===== src/rtl/multicycle_pkg.sv =====
// Shared constants for the multi-cycle MIPS control unit:
// opcodes, ALUOp codes, FSM state encodings and datapath mux selects.
package multicycle_pkg;

   // Opcodes (IR[31:26]) and the JR function code (IR[5:0])
   localparam logic [5:0] OP_R     = 6'h00;
   localparam logic [5:0] OP_J     = 6'h02;
   localparam logic [5:0] OP_JAL   = 6'h03;
   localparam logic [5:0] OP_BEQ   = 6'h04;
   localparam logic [5:0] OP_BNE   = 6'h05;
   localparam logic [5:0] OP_ADDI  = 6'h08;
   localparam logic [5:0] OP_ANDI  = 6'h0c;
   localparam logic [5:0] OP_ORI   = 6'h0d;
   localparam logic [5:0] OP_LUI   = 6'h0f;
   localparam logic [5:0] OP_LW    = 6'h23;
   localparam logic [5:0] OP_SW    = 6'h2b;
   localparam logic [5:0] FUNCT_JR = 6'h08;

   // ALUOp codes; ADD shares the ADDI encoding
   localparam logic [3:0] ALU_R    = 4'd0;
   localparam logic [3:0] ALU_ADDI = 4'd1;
   localparam logic [3:0] ALU_ORI  = 4'd2;
   localparam logic [3:0] ALU_LUI  = 4'd3;
   localparam logic [3:0] ALU_ANDI = 4'd4;
   localparam logic [3:0] ALU_BEQ  = 4'd5;
   localparam logic [3:0] ALU_BNE  = 4'd6;
   localparam logic [3:0] ALU_LW   = 4'd7;
   localparam logic [3:0] ALU_SW   = 4'd8;
   localparam logic [3:0] ALU_ADD  = 4'd1;

   typedef enum logic [3:0] {
      S_FETCH   = 4'd0,
      S_DECODE  = 4'd1,
      S_MEMADR  = 4'd2,
      S_MEMRD   = 4'd3,
      S_MEMWB   = 4'd4,
      S_MEMWR   = 4'd5,
      S_EXEC_R  = 4'd6,
      S_ALUWB_R = 4'd7,
      S_EXEC_I  = 4'd8,
      S_ALUWB_I = 4'd9,
      S_BRANCH  = 4'd10,
      S_JUMP    = 4'd11,
      S_JAL     = 4'd12,
      S_JR      = 4'd13
   } state_t;

   localparam logic [1:0] MTR_ALUOUT = 2'd0;
   localparam logic [1:0] MTR_MDR    = 2'd1;
   localparam logic [1:0] MTR_PC     = 2'd2;

   localparam logic [1:0] RD_RT = 2'd0;
   localparam logic [1:0] RD_RD = 2'd1;
   localparam logic [1:0] RD_RA = 2'd2;

   localparam logic [1:0] SRCB_B     = 2'd0;
   localparam logic [1:0] SRCB_4     = 2'd1;
   localparam logic [1:0] SRCB_IMM   = 2'd2;
   localparam logic [1:0] SRCB_IMMSH = 2'd3;

   localparam logic [1:0] PCS_ALU    = 2'd0;
   localparam logic [1:0] PCS_ALUOUT = 2'd1;
   localparam logic [1:0] PCS_JUMP   = 2'd2;
   localparam logic [1:0] PCS_A      = 2'd3;

   // ALU operation for the immediate-ALU execute state
   function automatic logic [3:0] alu_code_i(input logic [5:0] op);
      case (op)
         OP_ADDI: return ALU_ADDI;
         OP_ORI:  return ALU_ORI;
         OP_LUI:  return ALU_LUI;
         OP_ANDI: return ALU_ANDI;
         default: return ALU_ADD;
      endcase
   endfunction

endpackage


===== src/rtl/multicycle_next_state.sv =====
// Combinational next-state decode for the multi-cycle control FSM.
// Ports: i_state/i_op/i_funct/i_mem_ready in; o_next, o_illegal out.
module multicycle_next_state
   import multicycle_pkg::*;
#(
   parameter int MEM_HANDSHAKE = 1,
   parameter int EN_JAL_JR     = 1
) (
   input  state_t     i_state,
   input  logic [5:0] i_op,
   input  logic [5:0] i_funct,
   input  logic       i_mem_ready,
   output state_t     o_next,
   output logic       o_illegal
);

   logic w_rdy;
   logic w_jr;

   // Without the handshake every memory access completes in one cycle
   assign w_rdy = i_mem_ready || (MEM_HANDSHAKE == 0);
   assign w_jr  = (EN_JAL_JR != 0) && (i_funct == FUNCT_JR);

   always_comb begin
      o_next    = S_FETCH;
      o_illegal = 1'b0;
      case (i_state)
         S_FETCH:  o_next = w_rdy ? S_DECODE : S_FETCH;
         S_DECODE: begin
            case (i_op)
               OP_LW, OP_SW: o_next = S_MEMADR;
               OP_R:         o_next = w_jr ? S_JR : S_EXEC_R;
               OP_ADDI, OP_ORI,
               OP_LUI, OP_ANDI: o_next = S_EXEC_I;
               OP_BEQ, OP_BNE:  o_next = S_BRANCH;
               OP_J:         o_next = S_JUMP;
               OP_JAL: begin
                  if (EN_JAL_JR != 0) o_next = S_JAL;
                  else                o_illegal = 1'b1;
               end
               default:      o_illegal = 1'b1;
            endcase
         end
         S_MEMADR: o_next = (i_op == OP_LW) ? S_MEMRD : S_MEMWR;
         S_MEMRD:  o_next = w_rdy ? S_MEMWB : S_MEMRD;
         S_MEMWR:  o_next = w_rdy ? S_FETCH : S_MEMWR;
         S_EXEC_R: o_next = S_ALUWB_R;
         S_EXEC_I: o_next = S_ALUWB_I;
         default:  o_next = S_FETCH;
      endcase
   end

endmodule


===== src/rtl/multicycle_control.sv =====
// Multi-cycle MIPS control unit: Moore FSM over fetch/decode/execute/
// memory/writeback driving the shared-memory datapath selects/strobes.
// Ports: clk, reset (sync, active-low), OP/Funct from IR, mem_ready;
// datapath controls, ALUOp, debug state and illegal_op out.
module multicycle_control
   import multicycle_pkg::*;
#(
   parameter int ALUOP_W       = 4,
   parameter int MEM_HANDSHAKE = 1,
   parameter int EN_JAL_JR     = 1
) (
   input  logic               clk,
   input  logic               reset,
   input  logic [5:0]         OP,
   input  logic [5:0]         Funct,
   input  logic               mem_ready,
   output logic               PCWrite,
   output logic               PCWriteCondEQ,
   output logic               PCWriteCondNE,
   output logic               IorD,
   output logic               MemRead,
   output logic               MemWrite,
   output logic               IRWrite,
   output logic [1:0]         MemtoReg,
   output logic [1:0]         RegDst,
   output logic               RegWrite,
   output logic               ALUSrcA,
   output logic [1:0]         ALUSrcB,
   output logic [1:0]         PCSource,
   output logic [ALUOP_W-1:0] ALUOp,
   output logic [3:0]         state,
   output logic               illegal_op
);

   state_t r_state;
   state_t w_next;
   logic   w_illegal;
   logic   w_fetch_done;

   multicycle_next_state #(
      .MEM_HANDSHAKE (MEM_HANDSHAKE),
      .EN_JAL_JR     (EN_JAL_JR)
   ) u_next (
      .i_state     (r_state),
      .i_op        (OP),
      .i_funct     (Funct),
      .i_mem_ready (mem_ready),
      .o_next      (w_next),
      .o_illegal   (w_illegal)
   );

   always_ff @(posedge clk) begin
      if (!reset) r_state <= S_FETCH;
      else        r_state <= w_next;
   end

   // IR/PC load exactly once, in the cycle the fetch read completes
   assign w_fetch_done = mem_ready || (MEM_HANDSHAKE == 0);

   assign state      = r_state;
   assign illegal_op = w_illegal;

   always_comb begin
      PCWrite       = 1'b0;
      PCWriteCondEQ = 1'b0;
      PCWriteCondNE = 1'b0;
      IorD          = 1'b0;
      MemRead       = 1'b0;
      MemWrite      = 1'b0;
      IRWrite       = 1'b0;
      MemtoReg      = MTR_ALUOUT;
      RegDst        = RD_RT;
      RegWrite      = 1'b0;
      ALUSrcA       = 1'b0;
      ALUSrcB       = SRCB_B;
      PCSource      = PCS_ALU;
      ALUOp         = '0;
      case (r_state)
         S_FETCH: begin
            MemRead = 1'b1;
            ALUSrcB = SRCB_4;
            ALUOp   = ALUOP_W'(ALU_ADD);
            IRWrite = w_fetch_done;
            PCWrite = w_fetch_done;
         end
         S_DECODE: begin
            ALUSrcB = SRCB_IMMSH;
            ALUOp   = ALUOP_W'(ALU_ADD);
         end
         S_MEMADR: begin
            ALUSrcA = 1'b1;
            ALUSrcB = SRCB_IMM;
            ALUOp   = ALUOP_W'(ALU_ADD);
         end
         S_MEMRD: begin
            MemRead = 1'b1;
            IorD    = 1'b1;
         end
         S_MEMWB: begin
            RegWrite = 1'b1;
            RegDst   = RD_RT;
            MemtoReg = MTR_MDR;
         end
         S_MEMWR: begin
            MemWrite = 1'b1;
            IorD     = 1'b1;
         end
         S_EXEC_R: begin
            ALUSrcA = 1'b1;
            ALUSrcB = SRCB_B;
            ALUOp   = ALUOP_W'(ALU_R);
         end
         S_ALUWB_R: begin
            RegWrite = 1'b1;
            RegDst   = RD_RD;
         end
         S_EXEC_I: begin
            ALUSrcA = 1'b1;
            ALUSrcB = SRCB_IMM;
            ALUOp   = ALUOP_W'(alu_code_i(OP));
         end
         S_ALUWB_I: begin
            RegWrite = 1'b1;
            RegDst   = RD_RT;
         end
         S_BRANCH: begin
            ALUSrcA       = 1'b1;
            ALUSrcB       = SRCB_B;
            PCSource      = PCS_ALUOUT;
            PCWriteCondEQ = (OP == OP_BEQ);
            PCWriteCondNE = (OP == OP_BNE);
            ALUOp = (OP == OP_BNE) ? ALUOP_W'(ALU_BNE)
                                   : ALUOP_W'(ALU_BEQ);
         end
         S_JUMP: begin
            PCWrite  = 1'b1;
            PCSource = PCS_JUMP;
         end
         // Link source is the PC already advanced during FETCH
         S_JAL: begin
            PCWrite  = 1'b1;
            PCSource = PCS_JUMP;
            RegWrite = 1'b1;
            RegDst   = RD_RA;
            MemtoReg = MTR_PC;
         end
         S_JR: begin
            PCWrite  = 1'b1;
            PCSource = PCS_A;
         end
         default: ;
      endcase
   end

endmodule


===== config.mk =====
export PLATFORM = asap7
export DESIGN_NAME = multicycle_control
export DESIGN_NICKNAME = d
export VERILOG_FILES = /design/src/rtl/multicycle_pkg.sv /design/src/rtl/multicycle_next_state.sv /design/src/rtl/multicycle_control.sv
export SDC_FILE = /design/constraint.sdc
export NUM_CORES = 1
export LEC_CHECK = 0
export BUFFER_PORTS_ARGS = -buffer_cell BUFx2_ASAP7_75t_R
export CAP_MARGIN = 10
export CORE_ASPECT_RATIO = 0.9
export CORE_MARGIN = 2
export CORE_UTILIZATION = 35
export CORNER = WC
export CTS_CLUSTER_SIZE = 25
export DETAILED_ROUTE_END_ITERATION = 12
export SLEW_MARGIN = 30
export SYNTH_ARGS = -nofsm -noshare
export SYNTH_HDL_FRONTEND = slang
export SYNTH_SLANG_ARGS = --single-unit
export TNS_END_PERCENT = 1

===== constraint.sdc =====
# times in ps, capacitances in fF
create_clock -name clk -period 525 [get_ports clk]
set_clock_uncertainty 10 [all_clocks]
set_input_delay 26.25 -clock clk [delete_from_list [all_inputs] [get_ports clk]]
set_output_delay 26.25 -clock clk [all_outputs]
set_load 2 [all_outputs]

# Word level (Yosys, flattened, before mapping)
# Cells that the tools add are included.
word_totals:
  ff_bits: 4
  out_inout_bits: 26
  wordCells: 64
op_classes:
  n_eq_ne: 24
  mux: 25
  n_reduce_logical: 14
op_table:
  columns: ["operator", "count"]
  rows:
  - ["$eq 6x4->1 const B", 5]
  - ["$pmux 4 s7", 1]
  - ["$eq 4x4->1 const B", 6]
  - ["$pmux 4 s6", 1]
  - ["$pmux 3 s3", 2]
  - ["$eq 4x3->1 const B", 4]
  - ["$eq 6x2->1 const B", 2]
  - ["$eq 6x3->1 const B", 2]
  - ["$eq 6x6->1 const B", 2]
  - ["$pmux 2 s3", 2]
  - ["$reduce_or 2->1", 6]
  - ["$reduce_or 4->1", 3]
  - ["$mux 1", 11]
  - ["$reduce_or 11->1", 1]
  - ["$mux 3", 3]
  - ["$eq 4x2->1 const B", 2]
  - ["$pmux 2 s2", 2]
  - ["$logic_not 6->1", 1]
  - ["$reduce_or 3->1", 2]
  - ["$eq 4x1->1 const B", 1]
  - ["$logic_not 4->1", 1]
  - ["$mux 4", 1]
  - ["$mux 2", 1]
  - ["$pmux 1 s2", 1]

# Depth between registers and ports, before layout
# Gate-level depths: netlist of the first run.
depth:
  ltp_word: 4
  depth_mapped: 7
  depth_no_buf: 5

# Modules after synthesis
# From an unflattened synthesis of the first run, not the netlist that was laid out.
hier_totals:
  cells_unflattened: 121
  area_unflattened_um2: 12.845
by_module_without_submodules:
  columns: ["mod", "instances", "cells_per_inst", "area_per_inst_um2", "seq_area_each_um2"]
  rows:
  - ["multicycle_control", 1, 70, 7.844, 1.166]
  - ["multicycle_next_state", 1, 51, 5.001, 0.000]

# Worst setup path after synthesis of the first run
# OpenSTA, ideal clock, no wires.
synth_timing:
  path_kind: "register to output"
  startpoint: "reg r_state[1] (netlist: state[1])"
  endpoint: "out ALUOp[1]"
  arrival_time_ps: 326.6
  required_time_ps: 488.8
  path_slack_ps: 162.2
  stages_incl_launch_ff: 6
  path_buffers: 1
  cell_sequence: "DFFHQNx1 > INVx4 > BUFx12f > AND4x1 > AND5x1 > OA21x2"
synth_via:
  elab_chain_cells: 3
synth_rtl:
  columns: ["item", "line", "source"]
  rows:
  - ["start: declaration", "multicycle_control.sv:35", "state_t r_state;"]
  - ["start signal: assignment", "multicycle_control.sv:54", "else r_state <= w_next;"]
  - ["$eq 4x2->1 (tied with other cells)", "multicycle_control.sv:78", "case (r_state)"]
  - ["$reduce_or 3->1 (no source line)", null, null]
  - ["$pmux 3 s3 (*)", "multicycle_control.sv:78", null]
  - ["end: declaration", "multicycle_control.sv:30", "output logic [ALUOP_W-1:0] ALUOp,"]
# Every way passes the cells marked *; elsewhere a longest branch is shown, timed or not.

# Worst setup path in the final report of the first run
layout_timing:
  startpoint: "reg r_state[2] (netlist: state[2])"
  endpoint: "out PCWrite"
layout_via:
  elab_chain_cells: 3
layout_rtl:
  columns: ["item", "line", "source"]
  rows:
  - ["$eq 4x4->1", "multicycle_control.sv:78", null]
  - ["$reduce_or 3->1 (no source line)", null, null]
  - ["$pmux 1 s2 (*)", "multicycle_control.sv:78", null]
  - ["end: declaration", "multicycle_control.sv:17", "output logic PCWrite,"]
# Marked as above.

==> metrics.yaml, run 1 <==
status: "complete, no violations"
cts_tree: "built"
start_kind: "flip-flop"
rsz0062_at_grt: "false"
finalCritPeriodShare: 0.862
dp_hpwl_um: 301
irDropWorstVdd_v: 0.000640
antennaDiodeCount: 0
clkTransAtPathRegs_ps: 17
cpMostUsedCell: "BUFx2"
syn-num-nets: 142
critPathCaptureType: "output port"
synthTopCellsByArea: "AND3x1 11%, DFFHQNx1 8.9%, OA21x2 7.8%, AO21x1 6.6%, AND2x2 6.0%"
drc_errors: 0
grt_max_degree: 15
p_per_area_mw_per_mm2: 1770
drtIter0Drc: 41
netlist_area_um2: 13.2
synth_warnings: 1
worst_path_max_delay_cell: "DFFHQNx1"
cts-resized-gates: 0
final-instance-count-excl-fill: 198
dr.pass1.iters: 3
placed_area_um2: 15.8
hold_viol: 0
synthXorXnorAreaFrac: 0.0244
synthFlopType: "DFFHQNx1"
synth_fa_ha_area_frac: 0
die_w_um: 10.5
drive_gt1_frac: 0.538
maxCapViolCount: 0
grt_overflow: 0
fmax_ghz: 2.21
cts_setup_buffers: 0
tightest_slew_ps: 144
synth_top_area_frac: 0.106
leakage_nw: 240
yosysSeqAreaShare: 0.0886
num_vias: 1312
async_flop_share: 0
crit_arrival_ps: 416
synth_comb_area_leader: "simple AND/OR/NAND/NOR gates"
largest_reg_flops: 4
hold_class: "input port to flip-flop"
crit_fanout: 12
critPathMaxStageDelay_ps: 135
numCtsBuffers: 3
slew_headroom: 0.549
synthSimpleGateAreaFrac: 0.436
nNetsFinal: 175
synth-compound-area-share: 0.266
initial_utilization: 0.383
path_cells: "BUFx2 -> AND3x1 -> AND3x2 -> OR2x2 -> BUFx2"
rows: 20
h-tree-depth: 1
placed_cells: 195
via_per_inst: 6.63
ios: 41
wl_per_cell_um: 1.85
wirelength_um: 367
die_h_um: 9.82
die_area_um2: 103
critPathBufInv: 2
io_buffer_count: 39
drv_slew: 0
areaGrowthSynthToFinish_pct: 21.9
critical_path_class: "flip-flop to output port"
synth_top_cell_by_area: "AND3x1"
cts_sinks: 4
place_congestion: 0.495
setup_tns_ps: 0
grtUsageTotal: 0.0426
cts_max_path_buffers: 2
synth_most_common_cell: "AND3x1"
core_um2: 34.4
syn_area_per_cell_um2: 0.104
synth_seq_cells: 4
synth_common_cells: "16 x AND3x1, 11 x INVx1, 10 x AO21x1, 10 x OA21x2, 9 x AND2x2"
finalCriticalPeriod_ps: 453
antenna_left: 0
cts_hold_buf: 0
clock_latency_ps: 52
cts_root_buf: "BUFx2"
ys_types: 34
cp.required_ps: 489
setup_viol: 0
grt_pass1_vias: 1186
synthCells: 127
grt_pass1_wl_um: 576
crit_family: "flip-flops"
final_cell_area_um2: 16.1
[area by class of cell]
| cell class | instances | area (µm²) |
|---|---|---|
| tie | 1 | 0.0437 |
| tap | 40 | 1.17 |
| multi-input combinational | 92 | 9.56 |
| fill | 208 | 18.4 |
| sequential | 4 | 1.17 |
| inverter | 14 | 0.685 |
| timing repair buffer | 44 | 3.21 |
| clock buffer | 3 | 0.219 |
[layer usage]
layer / routed length (µm) / global-route usage
M7: 0 / 0
M6: 0 / 0
M5: 31 / 0.0211
M4: 43 / 0.0264
M3: 170 / 0.0810
M2: 121 / 0.0808
[tightest hold or removal path, cell delays in order]
cell	delay, ps
BUFx2	27
OR5x1	32
OAI22x1	13
OA21x2	35
[final timing paths]
check	from	end	slack, ps	cells after the start
worst max-delay path	state[2]	PCWrite	72	5
worst min-delay path	OP[4]	state[1]	55	4
worst max register to register	state[1]	state[3]	141	5
worst min register to register	state[2]	state[3]	149	2
[through the flow]
step / setup WS (ps) / total power [W] / util / hold WS [ps]
6_report: 72.4 / 0.0000285 / 0.467 / 55.1
4_1_cts: 75.1 / 0.0000285 / 0.467 / 54.6
5_1_grt: 60.8 / 0.0000295 / 0.467 / 57.8
3_5_place_dp: 133 / 0.0000212 / 0.460 / 109
2_1_floorplan: 162 / 0.0000186 / - / 68.7
3_3_place_gp: 135 / 0.0000211 / 0.460 / 107
[where the power goes]
| part | internal, W | total, W | switching (W) |
|---|---|---|---|
| Clock | 0.00000447 | 0.00000742 | 0.00000295 |
| Combinational | 0.00000609 | 0.0000133 | 0.00000698 |
| Sequential | 0.00000745 | 0.00000775 | 0.000000294 |
| Total | 0.0000180 | 0.0000285 | 0.0000102 |
[layout by cell type, fill, tap and decap left out]
master	n
BUFx2	47
OR3x1	2
AO222x2	1
OA211x2	6
AND2x4	3
OR2x2	2
AND4x1	7
AND5x1	3
AO21x1	10
AO221x1	2
NOR2x1	4
NAND2x1	2
INVx4	1
NOR3x1	1
INVx2	2
AND3x2	2
AND3x1	16
OAI22x1	1
OAI21x1	1
XOR2x2	1
DFFHQNx1	4
OR4x1	3
XNOR2x2	1
AND2x2	9
NAND3x1	1
INVx1	11
OA21x2	10
TIELOx1	1
AOI211x1	1
OR5x1	3
[logic make-up after synthesis]
kind of cell / after synthesis
xor+xnor: 2
other cells: 1
flops: 4
compound gates: 32
simple gates: 58
buf+inv: 30
Power figures use the tool's default switching activity.
==> inputs of run 2 (changes only) <==
--- a/config.mk
+++ b/config.mk
@@ -17,4 +17,6 @@
 export SYNTH_ARGS = -nofsm -noshare
 export SYNTH_HDL_FRONTEND = slang
+export SYNTH_HIERARCHICAL = 1
+export SYNTH_MINIMUM_KEEP_SIZE = 0
 export SYNTH_SLANG_ARGS = --single-unit
 export TNS_END_PERCENT = 1
==> constraint.sdc (replaced) <==
# times in ps, capacitances in fF
create_clock -name clk -period 525 [get_ports clk]
set_clock_uncertainty 10 [all_clocks]
set_input_delay 52.5 -clock clk [delete_from_list [all_inputs] [get_ports clk]]
set_output_delay 52.5 -clock clk [all_outputs]
set_load 2 [all_outputs]
==> metrics.yaml, run 2 <==
synthFlopType: "DFFHQNx1"
crit_family: "buffers and inverters"
cts_sinks: 4
cp.required_ps: 463
clkTransAtPathRegs_ps: 14
crit_fanout: 13
fmax_ghz: 2.21
synth_fa_ha_area_frac: 0
start_kind: "flip-flop"
critical_path_class: "flip-flop to output port"
crit_arrival_ps: 390
die_area_um2: 101
wl_m2_um: 124
synth_top_cell_by_area: "DFFHQNx1"
worst_slack_ps: 72.6
cts-resized-gates: 0
fin_total_pwr_w: 0.0000288
synth_most_common_cell: "AND3x1"
p_per_area_mw_per_mm2: 1810
synth_warnings: 33
finalCritPeriodShare: 0.862
drtIter0Drc: 12
worst_path_max_delay_cell: "OR4x2"
synth-compound-area-share: 0.277
h-tree-depth: 1
synthCells: 121
leakage_nw: 239
layout_common_cells: "46 x BUFx2, 11 x AND3x1, 10 x INVx1"
rows: 20
grt_pass1_wl_um: 527
finalCriticalPeriod_ps: 452
async_flop_share: 0
grt_pass1_vias: 1099
synthSimpleGateAreaFrac: 0.429
wl_per_cell_um: 1.67
grtUsageTotal: 0.0377
num_vias: 1212
grt_overflow: 0
route.m3.wl_um: 148
path_cells: "INVx2 -> INVx4 -> OR4x2 -> INVx1 -> AND4x1 -> BUFx2"
whs_ps: 30.6
syn_area_per_cell_um2: 0.106
synth_comb_area_leader: "simple AND/OR/NAND/NOR gates"
wl_m4_um: 33
grt_max_degree: 16
drive_gt1_frac: 0.584
mostFrequentLayoutCell: "BUFx2"
yosysSeqAreaShare: 0.0908
setup_tns_ps: 0
placed_cells: 191
ys_types: 38
antenna_left: 0
multi_input_area_um2: 9.39
register_area_um2: 1.17
irDropWorstVdd_v: 0.000582
tightest_slew_ps: 84.0
die_h_um: 9.75
nNetsFinal: 171
cts_hold_buf: 0
via_per_inst: 6.25
slew_headroom: 0.737
synth_seq_cells: 4
critPathMaxStageDelay_ps: 85
critPathBufInv: 4
numCtsBuffers: 3
cts_max_path_buffers: 2
cts_tree: "built"
synth_common_cells: "11 x AND3x1, 10 x INVx1, 9 x AND2x2, 8 x OR3x1"
antennaDiodeCount: 0
clock_latency_ps: 49
critPathCaptureType: "output port"
core_um2: 34.1
hold_class: "input port to flip-flop"
drv_slew: 0
wirelength_um: 324
hold_viol: 0
cts_root_buf: "BUFx2"
drc_errors: 0
status: "complete, no violations"
synthXorXnorAreaFrac: 0.0250
synthTopCellsByArea: "DFFHQNx1 9.1%, AND3x1 7.5%, AND2x2 6.1%, OA211x2 5.4%, OR3x1 5.4%"
dp_hpwl_um: 276
syn-num-nets: 136
maxCapViolCount: 0
largest_reg_flops: 4
synth_top_area_frac: 0.0908
areaGrowthSynthToFinish_pct: 23.8
rsz0062_at_grt: "false"
cts_setup_buffers: 0
pre_cts_slack_ps: 95.7
setup_viol: 0
initial_utilization: 0.376
netlist_area_um2: 12.8
final-instance-count-excl-fill: 194
num-fill-cells: 197
io_buffer_count: 39
ios: 41
dr.pass1.iters: 3
die_w_um: 10.4
place_congestion: 0.488
[run 2: cell type report]
class,instances,share of cell area
timing repair buffer,43,0.197
tie,1,0.00275
inverter,15,0.0495
clock buffer,3,0.0137
tap,40,0.0733
sequential,4,0.0733
multi-input combinational,88,0.590
[run 2: worst paths after layout]
kind | cells past startpoint | slack (ps) | start | to
max | 6 | 73 | state[0] | illegal_op
max reg2reg | 7 | 102 | state[0] | state[0]
min reg2reg | 3 | 128 | state[3] | state[0]
min | 2 | 31 | reset | state[2]
[run 2: cells by family after synthesis]
kind of cell,count (synthesis)
DFF,4
and+or+nand+nor,56
other,1
buffers and inverters,28
xor gates and xnor gates,2
AOI/OAI and AO/OA,30
[run 2: power breakdown]
group	switching (W)	total (W)	internal, W
combinational	0.00000718	0.0000141	0.00000674
clock	0.00000256	0.00000703	0.00000446
sequential	0.000000159	0.00000765	0.00000748
total	0.00000990	0.0000288	0.0000187
[run 2: per-stage QoR]
step | utilization | cell area (µm²)
floorplan | - | 12.8
global placement | 0.460 | 15.7
detailed placement | 0.460 | 15.7
CTS | 0.466 | 15.9
global route | 0.466 | 15.9
finish | 0.466 | 15.9
[run 2: worst register-to-register path, stage delays in order (launching register included)]
cell	delay (ps)
DFFHQNx1	83
INVx2	52
INVx4	25
OR4x2	85
OR2x2	46
OA33x2	60
OAI21x1	14
AND2x2	31
[run 2: per-layer routing]
metal	GRT usage	vias up	part of all wire
M7	0	-	0
M6	0	0	0
M5	0.0173	0	0.052
M4	0.0130	23	0.10
M3	0.0684	75	0.46
M2	0.0851	618	0.38
M1	-	496	-
